===== src/rtl/uart_rx_parity_check.sv =====
// uart_rx_parity_check: baud-rate UART receiver with parity check, retransmit flag and valid/ack hold register
module uart_rx_parity_check #(
  parameter int size       = 32,
  parameter bit PARITY_ODD = 1'b0
) (
  input  logic            CLK_Baudin,
  input  logic            RstRx_n,
  input  logic            SerialIn,
  input  logic            DataAck,
  output logic [size-1:0] DataOut,
  output logic            DataValid,
  output logic            Flag_out,
  output logic            FrameErr,
  output logic            Overrun,
  output logic            BusyRx
);
  localparam int CW = $clog2(size) + 1;
  typedef enum logic [1:0] {IDLE, DATA, PARITY, STOP} state_t;
  state_t          state_q, state_d;
  logic [CW-1:0]   cnt_q, cnt_d;
  logic [size-1:0] shift_q, shift_d, data_q, data_d;
  logic            acc_q, acc_d, valid_q, valid_d, flag_q, flag_d;
  logic            ferr_q, ferr_d, ovr_q, ovr_d, busy_q;
  // state and datapath registers; reset discards any frame in progress
  always_ff @(posedge CLK_Baudin or negedge RstRx_n) begin
    if (!RstRx_n) begin
      state_q <= IDLE;
      cnt_q   <= '0;
      shift_q <= '0;
      acc_q   <= 1'b0;
      data_q  <= '0;
      valid_q <= 1'b0;
      flag_q  <= 1'b0;
      ferr_q  <= 1'b0;
      ovr_q   <= 1'b0;
      busy_q  <= 1'b0;
    end else begin
      state_q <= state_d;
      cnt_q   <= cnt_d;
      shift_q <= shift_d;
      acc_q   <= acc_d;
      data_q  <= data_d;
      valid_q <= valid_d;
      flag_q  <= flag_d;
      ferr_q  <= ferr_d;
      ovr_q   <= ovr_d;
      busy_q  <= state_d != IDLE;
    end
  end
  // next state: start bit, size data bits, parity (abort on error), stop
  always_comb begin
    state_d = IDLE;
    case (state_q)
      IDLE:    state_d = SerialIn ? IDLE : DATA;
      DATA:    state_d = (cnt_q == CW'(size - 1)) ? PARITY : DATA;
      PARITY:  state_d = (acc_q ^ SerialIn) ? IDLE : STOP;
      default: state_d = IDLE;
    endcase
  end
  // datapath and outputs; ack frees the hold register on any edge, a good stop bit may reload it
  always_comb begin
    cnt_d   = cnt_q;
    shift_d = shift_q;
    acc_d   = acc_q;
    data_d  = data_q;
    valid_d = valid_q & ~DataAck;
    flag_d  = flag_q;
    ferr_d  = 1'b0;
    ovr_d   = 1'b0;
    case (state_q)
      IDLE: begin
        cnt_d  = SerialIn ? cnt_q : '0;
        acc_d  = SerialIn ? acc_q : PARITY_ODD;
        flag_d = SerialIn & flag_q;
      end
      DATA: begin
        shift_d = {SerialIn, shift_q[size-1:1]};
        acc_d   = acc_q ^ SerialIn;
        cnt_d   = (cnt_q == CW'(size - 1)) ? cnt_q : cnt_q + CW'(1);
      end
      PARITY: flag_d = acc_q ^ SerialIn;
      STOP: begin
        data_d  = (SerialIn && (!valid_q || DataAck)) ? shift_q : data_q;
        valid_d = SerialIn ? (valid_q | ~DataAck) | !valid_q : valid_d;
        ovr_d   = SerialIn & valid_q & ~DataAck;
        ferr_d  = ~SerialIn;
      end
      default: ;
    endcase
  end
  assign DataOut   = data_q;
  assign DataValid = valid_q;
  assign Flag_out  = flag_q;
  assign FrameErr  = ferr_q;
  assign Overrun   = ovr_q;
  assign BusyRx    = busy_q;
endmodule


===== config.mk =====
export PLATFORM = asap7
export DESIGN_NAME = uart_rx_parity_check
export DESIGN_NICKNAME = d
export VERILOG_FILES = /design/src/rtl/uart_rx_parity_check.sv
export SDC_FILE = /design/constraint.sdc
export NUM_CORES = 1
export LEC_CHECK = 0
export ABC_AREA = 1
export BUFFER_PORTS_ARGS = -buffer_cell BUFx4_ASAP7_75t_R
export CORE_ASPECT_RATIO = 0.5
export CORE_MARGIN = 1
export CORE_UTILIZATION = 55
export CORNER = BC
export DETAILED_ROUTE_END_ITERATION = 16
export PLACE_DENSITY_LB_ADDON = 0.15
export SYNTH_ARGS = -nofsm -noshare
export SYNTH_HDL_FRONTEND = slang
export SYNTH_SLANG_ARGS = --single-unit

===== constraint.sdc =====
# times in ps, capacitances in fF
create_clock -name CLK_Baudin -period 185 [get_ports CLK_Baudin]
set_input_delay 9.25 -clock CLK_Baudin [delete_from_list [all_inputs] [get_ports CLK_Baudin]]
set_output_delay 9.25 -clock CLK_Baudin [all_outputs]
set_load 3 [all_outputs]

===== asap7_excerpts/config.mk =====
# Some lines of asap7/config.mk
# A value set with ?= is a default, which the design's own settings replace.
export DONT_USE_CELLS          = *x1p*_ASAP7* *xp*_ASAP7*
export DONT_USE_CELLS          += SDF* ICG*
export MIN_ROUTING_LAYER       ?= M2
export MIN_CLK_ROUTING_LAYER   ?= M4
export MAX_ROUTING_LAYER       ?= M7

===== asap7_excerpts/tech.lef =====
# Some lines of asap7/lef/asap7_tech_1x_201209.lef
LAYER M2
  TYPE ROUTING ;
  DIRECTION HORIZONTAL ;
  WIDTH 0.018 ;
  PITCH 0.045 0.036 ;
END M2
LAYER M3
  TYPE ROUTING ;
  DIRECTION VERTICAL ;
  PITCH 0.036 ;
  WIDTH 0.018 ;
END M3
LAYER M4
  TYPE ROUTING ;
  DIRECTION HORIZONTAL ;
  PITCH 0.048 ;
  WIDTH 0.024 ;
END M4
LAYER M5
  TYPE ROUTING ;
  DIRECTION VERTICAL ;
  PITCH 0.048 ;
  WIDTH 0.024 ;
END M5
LAYER M6
  TYPE ROUTING ;
  DIRECTION HORIZONTAL ;
  PITCH 0.064 ;
  WIDTH 0.032 ;
END M6
LAYER M7
  TYPE ROUTING ;
  DIRECTION VERTICAL ;
  PITCH 0.064 ;
  WIDTH 0.032 ;
  TYPE ROUTING ;
  DIRECTION VERTICAL ;
END M7
# Some lines of asap7/lef/asap7sc7p5t_28_R_1x_220121a.lef
SITE asap7sc7p5t
  CLASS CORE ;
  SIZE 0.054 BY 0.270 ;
END asap7sc7p5t

===== asap7_excerpts/setRC.tcl =====
# Some lines of asap7/setRC.tcl
# Resistance in kohm and capacitance in fF, per um of wire. Final timing uses extracted values instead.
set_layer_rc -layer M2 -resistance 4.62311E-02 -capacitance 1.84542E-01
set_layer_rc -layer M3 -resistance 3.63251E-02 -capacitance 1.53955E-01
set_layer_rc -layer M4 -resistance 2.03083E-02 -capacitance 1.89434E-01
set_layer_rc -layer M5 -resistance 1.93005E-02 -capacitance 1.71593E-01
set_layer_rc -layer M6 -resistance 1.18619E-02 -capacitance 1.76146E-01
set_layer_rc -layer M7 -resistance 1.25311E-02 -capacitance 1.47030E-01
set_wire_rc -signal -resistance 3.23151E-02 -capacitance 1.73323E-01
set_wire_rc -clock -resistance 5.13971E-02 -capacitance 1.44549E-01

===== asap7_excerpts/cells.lib =====
/* Excerpt of the cell library that the flow read, with its values unchanged. It holds, for a
   selection of cell families, the type with the most instances after synthesis. Some cells of the
   worst setup path after layout are included. Some of that path's arcs have their delay table, in
   full. All files have the units and conditions of the first. Everything else is left out. */
/* asap7/lib/NLDM/asap7sc7p5t_AO_RVT_FF_nldm_211120.lib.gz */
library (asap7sc7p5t_AO_RVT_FF_nldm_211120) {
  delay_model : table_lookup;
  capacitive_load_unit (1,ff);
  leakage_power_unit : "1pW";
  time_unit : "1ps";
  voltage_unit : "1V";
  nom_temperature : 0;
  nom_voltage : 0.77;
  operating_conditions (PVT_0P77V_0C) {
    process : 1;
    temperature : 0;
    voltage : 0.77;
  }
  lu_table_template (delay_template_7x7_x1) {
    variable_1 : input_net_transition;
    variable_2 : total_output_net_capacitance;
  }
  cell (AOI21x1_ASAP7_75t_R) {
    area : 0.11664;
    leakage_power () {
      value : 80.7926;
    }
    pin (Y) {
      direction : output;
      function : "(!A1 * !B) + (!A2 * !B)";
      max_capacitance : 23.04;
      timing () {
        related_pin : "A2";
        timing_sense : negative_unate;
        timing_type : combinational;
        cell_rise (delay_template_7x7_x1) {
          index_1 ("5, 10, 20, 40, 80, 160, 320");
          index_2 ("0.36, 0.72, 1.44, 2.88, 5.76, 11.52, 23.04");
          values ( \
            "6.61904, 7.57595, 9.43794, 13.1391, 20.4504, 35.0378, 64.2007", \
            "7.76555, 8.77546, 10.6628, 14.3608, 21.6687, 36.3202, 65.4578", \
            "9.39493, 10.5845, 12.7651, 16.7629, 24.143, 38.7732, 67.8957", \
            "11.7534, 13.1869, 15.8286, 20.4805, 28.7235, 43.594, 72.5818", \
            "15.2158, 17.0023, 20.3459, 26.1667, 36.0269, 52.7429, 82.5106", \
            "20.6427, 22.9044, 27.1395, 34.3163, 46.5634, 66.3428, 100.886", \
            "29.273, 32.1719, 37.6842, 47.0505, 62.379, 87.3435, 128.041" \
          );
        }
      }
    }
    pin (A1) {
      direction : input;
      capacitance : 1.23979;
      rise_capacitance : 1.22328;
      fall_capacitance : 1.23979;
    }
    pin (A2) {
      direction : input;
      capacitance : 1.08977;
      rise_capacitance : 1.08884;
      fall_capacitance : 1.08977;
    }
    pin (B) {
      direction : input;
      capacitance : 1.24162;
      rise_capacitance : 1.24162;
      fall_capacitance : 1.23913;
    }
  }
}
/* asap7/lib/NLDM/asap7sc7p5t_INVBUF_RVT_FF_nldm_220122.lib.gz */
library (asap7sc7p5t_INVBUF_RVT_FF_nldm_211120) {
  lu_table_template (delay_template_7x7_x1) {
    variable_1 : input_net_transition;
    variable_2 : total_output_net_capacitance;
  }
  cell (INVx1_ASAP7_75t_R) {
    area : 0.04374;
    leakage_power () {
      value : 32.6162;
    }
    pin (Y) {
      direction : output;
      function : "!A";
      max_capacitance : 46.08;
    }
    pin (A) {
      direction : input;
      capacitance : 0.683716;
      rise_capacitance : 0.683678;
      fall_capacitance : 0.683716;
    }
  }
  cell (INVx3_ASAP7_75t_R) {
    area : 0.0729;
    pin (Y) {
      direction : output;
      function : "!A";
      max_capacitance : 92.16;
      timing () {
        related_pin : "A";
        timing_sense : negative_unate;
        timing_type : combinational;
        cell_fall (delay_template_7x7_x1) {
          index_1 ("5, 10, 20, 40, 80, 160, 320");
          index_2 ("1.44, 2.88, 5.76, 11.52, 23.04, 46.08, 92.16");
          values ( \
            "3.94595, 5.15738, 7.41293, 11.901, 20.8236, 38.685, 74.3975", \
            "4.88319, 6.47355, 8.99894, 13.435, 22.4194, 40.3153, 75.9561", \
            "6.05869, 8.23703, 11.5694, 16.7122, 25.6521, 43.4184, 79.0566", \
            "7.5174, 10.3766, 14.8628, 21.7159, 32.1808, 49.7489, 85.6011", \
            "9.16174, 12.9761, 18.9832, 28.1473, 41.9186, 62.8259, 98.5197", \
            "10.7417, 15.8353, 23.78, 36.1412, 54.7289, 82.2742, 124.39", \
            "11.5176, 18.3699, 29.0326, 45.4385, 70.5542, 107.662, 162.674" \
          );
        }
      }
    }
    pin (A) {
      direction : input;
      capacitance : 1.95945;
      rise_capacitance : 1.95867;
      fall_capacitance : 1.95945;
    }
  }
}
/* asap7/lib/NLDM/asap7sc7p5t_OA_RVT_FF_nldm_211120.lib.gz */
library (asap7sc7p5t_OA_RVT_FF_nldm_211120) {
  cell (OAI21x1_ASAP7_75t_R) {
    area : 0.11664;
    leakage_power () {
      value : 91.5746;
    }
    pin (Y) {
      direction : output;
      function : "(!A1 * !A2) + (!B)";
      max_capacitance : 46.08;
    }
    pin (A1) {
      direction : input;
      capacitance : 1.23921;
      rise_capacitance : 1.23921;
      fall_capacitance : 1.22492;
    }
    pin (A2) {
      direction : input;
      capacitance : 1.07892;
      rise_capacitance : 1.07761;
      fall_capacitance : 1.07892;
    }
    pin (B) {
      direction : input;
      capacitance : 1.37889;
      rise_capacitance : 1.37827;
      fall_capacitance : 1.37889;
    }
  }
}
/* asap7/lib/NLDM/asap7sc7p5t_SIMPLE_RVT_FF_nldm_211120.lib.gz */
library (asap7sc7p5t_SIMPLE_RVT_FF_nldm_250407) {
  lu_table_template (delay_template_7x7) {
    variable_1 : input_net_transition;
    variable_2 : total_output_net_capacitance;
  }
  cell (AND2x4_ASAP7_75t_R) {
    area : 0.1458;
    pin (Y) {
      direction : output;
      function : "(A * B)";
      max_capacitance : 184.32;
      timing () {
        related_pin : "A";
        timing_sense : positive_unate;
        timing_type : combinational;
        cell_fall (delay_template_7x7) {
          index_1 ("5, 10, 20, 40, 80, 160, 320");
          index_2 ("2.88, 5.76, 11.52, 23.04, 46.08, 92.16, 184.32");
          values ( \
            "14.2719, 16.503, 20.3198, 27.2873, 40.8339, 67.7244, 121.445", \
            "15.9704, 18.202, 22.021, 29.0008, 42.5508, 69.4393, 123.17", \
            "19.2737, 21.5035, 25.3264, 32.3034, 45.8536, 72.7428, 126.48", \
            "24.3851, 26.717, 30.6194, 37.6596, 51.2071, 78.1241, 131.834", \
            "31.6507, 34.1595, 38.2088, 45.3328, 58.9173, 85.8292, 139.525", \
            "42.1479, 44.9063, 49.266, 56.5501, 70.1588, 97.037, 150.771", \
            "57.9601, 61.1127, 65.9182, 73.6044, 87.3246, 114.126, 167.777" \
          );
        }
      }
    }
    pin (A) {
      direction : input;
      capacitance : 1.12829;
      rise_capacitance : 1.12829;
      fall_capacitance : 1.10568;
    }
    pin (B) {
      direction : input;
      capacitance : 1.0873;
      rise_capacitance : 1.08537;
      fall_capacitance : 1.0873;
    }
  }
}
/* asap7/lib/NLDM/asap7sc7p5t_SEQ_RVT_FF_nldm_220123.lib */
library (asap7sc7p5t_SEQ_RVT_FF_nldm_220123) {
  cell (DFFASRHQNx1_ASAP7_75t_R) {
    area : 0.37908;
    leakage_power () {
      value : 190.671;
    }
    pin (QN) {
      direction : output;
      function : "IQN";
      max_capacitance : 46.08;
    }
    pin (CLK) {
      direction : input;
      capacitance : 0.503152;
      rise_capacitance : 0.503152;
      fall_capacitance : 0.502958;
    }
    pin (D) {
      direction : input;
      capacitance : 0.623429;
      rise_capacitance : 0.623429;
      fall_capacitance : 0.620511;
    }
    pin (RESETN) {
      direction : input;
      capacitance : 0.802909;
      rise_capacitance : 0.802909;
      fall_capacitance : 0.800303;
    }
    pin (SETN) {
      direction : input;
      capacitance : 1.16446;
      rise_capacitance : 1.16211;
      fall_capacitance : 1.16446;
    }
    ff (IQN,IQNN) {
      clear : "!SETN";
      clocked_on : "CLK";
      next_state : "!D";
      preset : "!RESETN";
    }
  }
}

; ---- Yosys cells after proc, flatten, opt, wreduce, memory -nomap -nowiden
; Index checks and enable logic that the tools add are counted.
[totals]
regBits = 78
in_bits = 4
output_inout_bits = 37
[op_classes]
addsub = 1
n_eq_ne = 6
mux = 14
bitwise = 9
n_reduce_logical = 10
[ops]
columns = cell, count
row1 = 2-to-1 mux 6 bit, 2
row2 = one-hot mux 6 bit (2 select lines), 1
row3 = adder 6 x 1 -> 6 bit (second input constant), 1
row4 = equality test 6 x 5 -> 1 bit (second input constant), 1
row5 = 2-to-1 mux 1 bit, 6
row6 = one-hot mux 2 bit (3 select lines), 1
row7 = nonzero test 2 bit, 3
row8 = AND 1 bit, 4
row9 = equality test 2 bit (second input constant), 2
row10 = 2-to-1 mux 2 bit, 2
row11 = inequality test 2 bit (second input constant), 2
row12 = one-hot mux 1 bit (2 select lines), 2
row13 = AND reduction 2 bit, 2
row14 = AND reduction 3 bit, 1
row15 = equality test 2 x 1 -> 1 bit (second input constant), 1
row16 = zero test 2 bit, 1
row17 = NOT 1 bit, 2
row18 = bitwise OR 1 bit, 2
row19 = logical AND 1 bit, 1
row20 = zero test 1 bit, 1
row21 = logical OR 1 bit, 1
row22 = bitwise XOR 1 bit, 1

; ---- Longest topological paths before layout
[depth]
word_depth = 5
mapped_depth = 7

; ---- Worst setup path before layout
; No wires, ideal clock.
[synth_timing]
path_type = flip-flop to flip-flop
startpoint = register cnt_q[0]
endpoint = register cnt_q[0]
arrival_time_ps = 151.4
required_time_ps = 169.6
path_slack_ps = 18.1
path_stages_with_launch = 6
path_buffers = 0
path_cell_list = DFFASRHQNx1 > NOR2x1 > NAND2x1 > OAI21x1 > INVx1 > OAI21x1
[synth_between]
elab_chain_len = 3
[synth_lines]
columns = item, line
row1 = from (decl), 20  ; logic [CW-1:0] cnt_q, cnt_d;
row2 = from (signal assigned), 39  ; cnt_q <= cnt_d;
row3 = adder 6 x 1 -> 6 bit or equality test 6 x 5 -> 1 bit (tied branches), 79  ; cnt_d = (cnt_q == CW'(size - 1)) ? cnt_q : cnt_q + CW'(1);
row4 = 2-to-1 mux 6 bit or inequality test 2 bit (tied branches), n/a
row5 = one-hot mux 6 bit (2 select lines) or AND reduction 3 bit (tied branches), n/a
; Parallel ways exist; a longest one is shown, timed or not. The select of a mux whose other input is x is not followed.
; A chain may end at the register's enable or synchronous reset.

; ---- Worst setup path in the final report
[layout_timing]
startpoint = register state_q[1]
endpoint = register data_q[8] (netlist: DataOut[8])
[layout_between]
elab_chain_len = 2
[layout_lines]
columns = item, line
row1 = from (decl), 19  ; state_t state_q, state_d;
row2 = from (signal assigned), 38  ; state_q <= state_d;
row3 = equality test 2 bit, 70  ; case (state_q)
row4 = AND reduction 2 bit (no line), n/a
row5 = to (signal assigned), 42  ; data_q <= data_d;
row6 = to (decl), 21  ; logic [size-1:0] shift_q, shift_d, data_q, data_d;
; No other way between the ends.

; ---- Use of the excerpt's cells after synthesis
[synth_cell_usage]
columns = lib_cell, count, area_um2
row1 = DFFASRHQNx1, 78, 29.568
row2 = AOI21x1, 70, 8.165
row3 = INVx1, 44, 1.925
row4 = OAI21x1, 37, 4.316
row5 = AND2x4, 1, 0.146
row6 = INVx3, 1, 0.073
row7 = types not in the excerpt (16), 87, 8.354
row8 = all cells, 318, 52.546

; ---- Worst setup path after layout, arc by arc
; Loads are pin plus wire capacitance. Wire resistance can move a delay away from a plain table lookup.
[layout_launch]
path_type = flip-flop to flip-flop
launch_clk_at_ps = 46.0
[layout_path_arcs]
columns = lib_cell, pins, edges, input_wire_delay_ps, in_slew_ps, fanout, load_cap_fF, cell_delay_ps, out_arrival_ps
row1 = DFFASRHQNx1, CLK->QN, rise->rise, 0.0, 17.1, 3, 3.86, 53.0, 99.0
row2 = INVx3, A->Y, rise->fall, 0.2, 33.9, 4, 3.99, 11.2, 110.4
row3 = AND3x1, B->Y, fall->fall, 0.2, 14.7, 5, 5.72, 25.3, 135.9
row4 = AND2x4, A->Y, fall->fall, 0.8, 32.2, 32, 40.31, 41.3, 178.0
row5 = AOI21x1, A2->Y, fall->rise, 10.6, 67.2, 1, 0.89, 16.5, 205.1
[layout_path_end]
arrival_time_ps = 205.2
required_time_ps = 217.9
path_slack_ps = 12.7

==> flow_summary.yaml <==
cts:
  cts_tree: "done"
  cts_setup_buffers: 0
  cts_max_path_buffers: 2
  clk_latency_ps: 46
  cts-root-buf: "BUFx4"
  clk_pin_slew_ps: 17
  cts_buffers: 9
  clkSinkCount: 78
  cts_htree_levels: 3
drt:
  wl_per_cell_um: 1.73
  drt_iter0_drc: 114
  viasPerCell: 6.68
  wirelength_um: 863
  dr.pass1.iters: 3
  post-route-drc-count: 0
  drtAntennaViolNets: 0
  vias: 3334
yosys:
  synthCells: 318
  synthArstFlopShare_pct: 100
  syn_area_per_cell_um2: 0.165
  ys_warn_count: 1
  ys_dominant_reg_cell: "DFFASRHQNx1"
  synth-seq-cells: 78
  synth_cell_types: 22
  synth_area_um2: 52.5
  seq_area_frac_synth_pct: 56.3
worst_setup_path:
  cp_top_family: "simple AND/OR/NAND/NOR gates"
  arrival_ps: 205
  crit_path_start_kind: "flip-flop"
  cp_num_buf_inv: 1
  cp_slowest_cell: "DFFASRHQNx1"
  endpoint_kind: "flip-flop"
  path_cells: "INVx3 -> AND3x1 -> AND2x4 -> AOI21x1"
  cp_max_fo: 32
  critPathMaxStageDelay_ps: 53
  crit_type: "reg -> reg"
  required_ps: 218
layout:
  finalNetCount: 448
  num_antenna_cells: 0
  area_growth_pct: 19.7
  layout_common_cells: "DFFASRHQNx1, TIEHIx1, AOI21x1"
  final_area_um2: 62.9
  drive_above_1_share_pct: 18.5
  nFillCells: 480
floorplan:
  fp.dieH_um: 8.91
  die_x_um: 15.8
  start_util_pct: 56.5
  design.core.area_um2: 92.9
  rows: 25
  dieArea_um2: 141
  io_pins: 41
pwr:
  leakage_nw: 26.5
  irDropWorstVdd_v: 0.0116
  power.density_nw_per_um2: 48900
place:
  place_ws_ps: 17.4
  dpl.hpwl_um: 612
  port_buffers: 40
  finalWeightedCongestion: 0.531
  dpl_cell_area_um2: 60.4
timing:
  hold_violations: 0
  timing.final.crit_period_ps: 172
  worst_hold_slack_ps: 1.89
  max_freq_mhz: 5800
  setup_viol: 0
  relSlewSlack_pct: 48.2
  rsz0062_at_grt: "false"
  setup_slack_ps: 12.7
  tightest_slew_ps: 166
  fin_crit_sh_pct: 93.1
  fin_tns_setup_ps: 0
  maxSlewViolCount: 0
  skew_ps: 2.66
global_route:
  grt_pass1_wl_um: 1480
  track_usage_pct: 8.18
  grt_max_degree: 79
  grt_pass1_vias: 3175
  grt-ovfl-total: 0
outcome:
  status: "complete, no violations"
worst_hold_path:
  hold_path.class: "in -> reg"
flow_run:
  drv_cap: 0
==> through the flow <==
step,util (%),total power (W),std cells
2_1_floorplan,-,0.00224,395
3_3_place_gp,65.0,0.00258,478
3_5_place_dp,65.0,0.00261,478
4_1_cts,67.6,0.00309,498
5_1_grt,67.7,0.00318,499
6_report,67.7,0.00308,499
==> flip-flops by register name, indices dropped and copies added (netlist names) <==
register and flops:
DataOut 32, Flag_out 1, Overrun 1, DataValid 1
cnt_q 6, shift_q 32, acc_q 1, BusyRx 1
state_q 2, FrameErr 1
==> layer usage <==
metal | wire length [um] | global-route usage (%) | up-vias
M3 | 457 | 16.6 | 181
M7 | 0 | 0 | -
M6 | 0 | 0 | 0
M1 | - | - | 1212
M4 | 74 | 3.37 | 36
M2 | 306 | 18.2 | 1905
M5 | 24 | 1.77 | 0
==> kinds of logic (layout without fill, tap and decap cells) <==
family | Yosys count | in the layout | share of synthesized area [%]
other | 1 | 78 | 0.0832
and+or+nand+nor | 25 | 25 | 4.41
buffers and inverters | 68 | 122 | 8.52
DFF | 78 | 78 | 56.3
AOI/OAI and AO/OA | 144 | 144 | 30.1
xor gates and xnor gates | 2 | 2 | 0.610
==> cell usage after synthesis, drive strengths merged (4+ instances only) <==
| library cell | number | area, um^2 |
|---|---|---|
| AND3 | 4 | 0.350 |
| AO21 | 35 | 3.06 |
| AOI21 | 70 | 8.16 |
| BUF | 20 | 2.30 |
| DFFASRHQN | 78 | 29.6 |
| INV | 48 | 2.17 |
| NAND2 | 10 | 0.875 |
| NOR2 | 8 | 0.700 |
| OAI21 | 37 | 4.32 |
==> final cells by class <==
| type | instances | area (um^2) | share of cell area, % |
|---|---|---|---|
| inverter | 48 | 2.17 | 3.45 |
| timing repair buffer | 58 | 5.70 | 9.07 |
| clock inverter | 1 | 0.0729 | 0.116 |
| sequential | 78 | 29.6 | 47.0 |
| tap | 50 | 1.46 | 2.32 |
| multi-input combinational | 171 | 18.5 | 29.4 |
| clock buffer | 15 | 2.04 | 3.25 |
| tie | 78 | 3.41 | 5.43 |
==> worst paths after layout <==
path | slack (ps) | end | start | cells after the start
hold / removal | 2 | FrameErr$_DFF_PN0_ | SerialIn | 4
max in group asynchronous | 133 | cnt_q[0]$_DFFE_PN0P_ | RstRx_n | 3
setup / recovery | 13 | DataOut[8]$_DFFE_PN0P_ | state_q[1]$_DFF_PN0_ | 4
setup reg to reg | 13 | DataOut[8]$_DFFE_PN0P_ | state_q[1]$_DFF_PN0_ | 4
hold reg to reg | 38 | DataOut[31]$_DFFE_PN0P_ | shift_q[31]$_DFFE_PN0P_ | 1
min in group asynchronous | 4 | DataOut[14]$_DFFE_PN0P_ | RstRx_n | 3
==> worst reg2reg max path: cells and delay by family, from the launching register on <==
family / cells / stage delay, ps
AO/OA/AOI/OAI: 1 / 27
buffers and inverters: 1 / 11
flip-flops: 1 / 53
AND/OR/NAND/NOR: 2 / 68
==> where the power goes <==
| group | leakage, nW | switching [W] | total, W | internal (W) |
|---|---|---|---|---|
| clock | 1.77 | 0.000213 | 0.000495 | 0.000282 |
| combinational | 15.9 | 0.000757 | 0.00132 | 0.000568 |
| sequential | 8.82 | 0.000232 | 0.00126 | 0.00103 |
==> what timing repair did <==
action	in CTS	in global routing
hold buffers	4	1
gates resized for setup	0	0
endpoints found under the hold margin	83	9
Note: power is estimated with default switching activity, not from simulation.
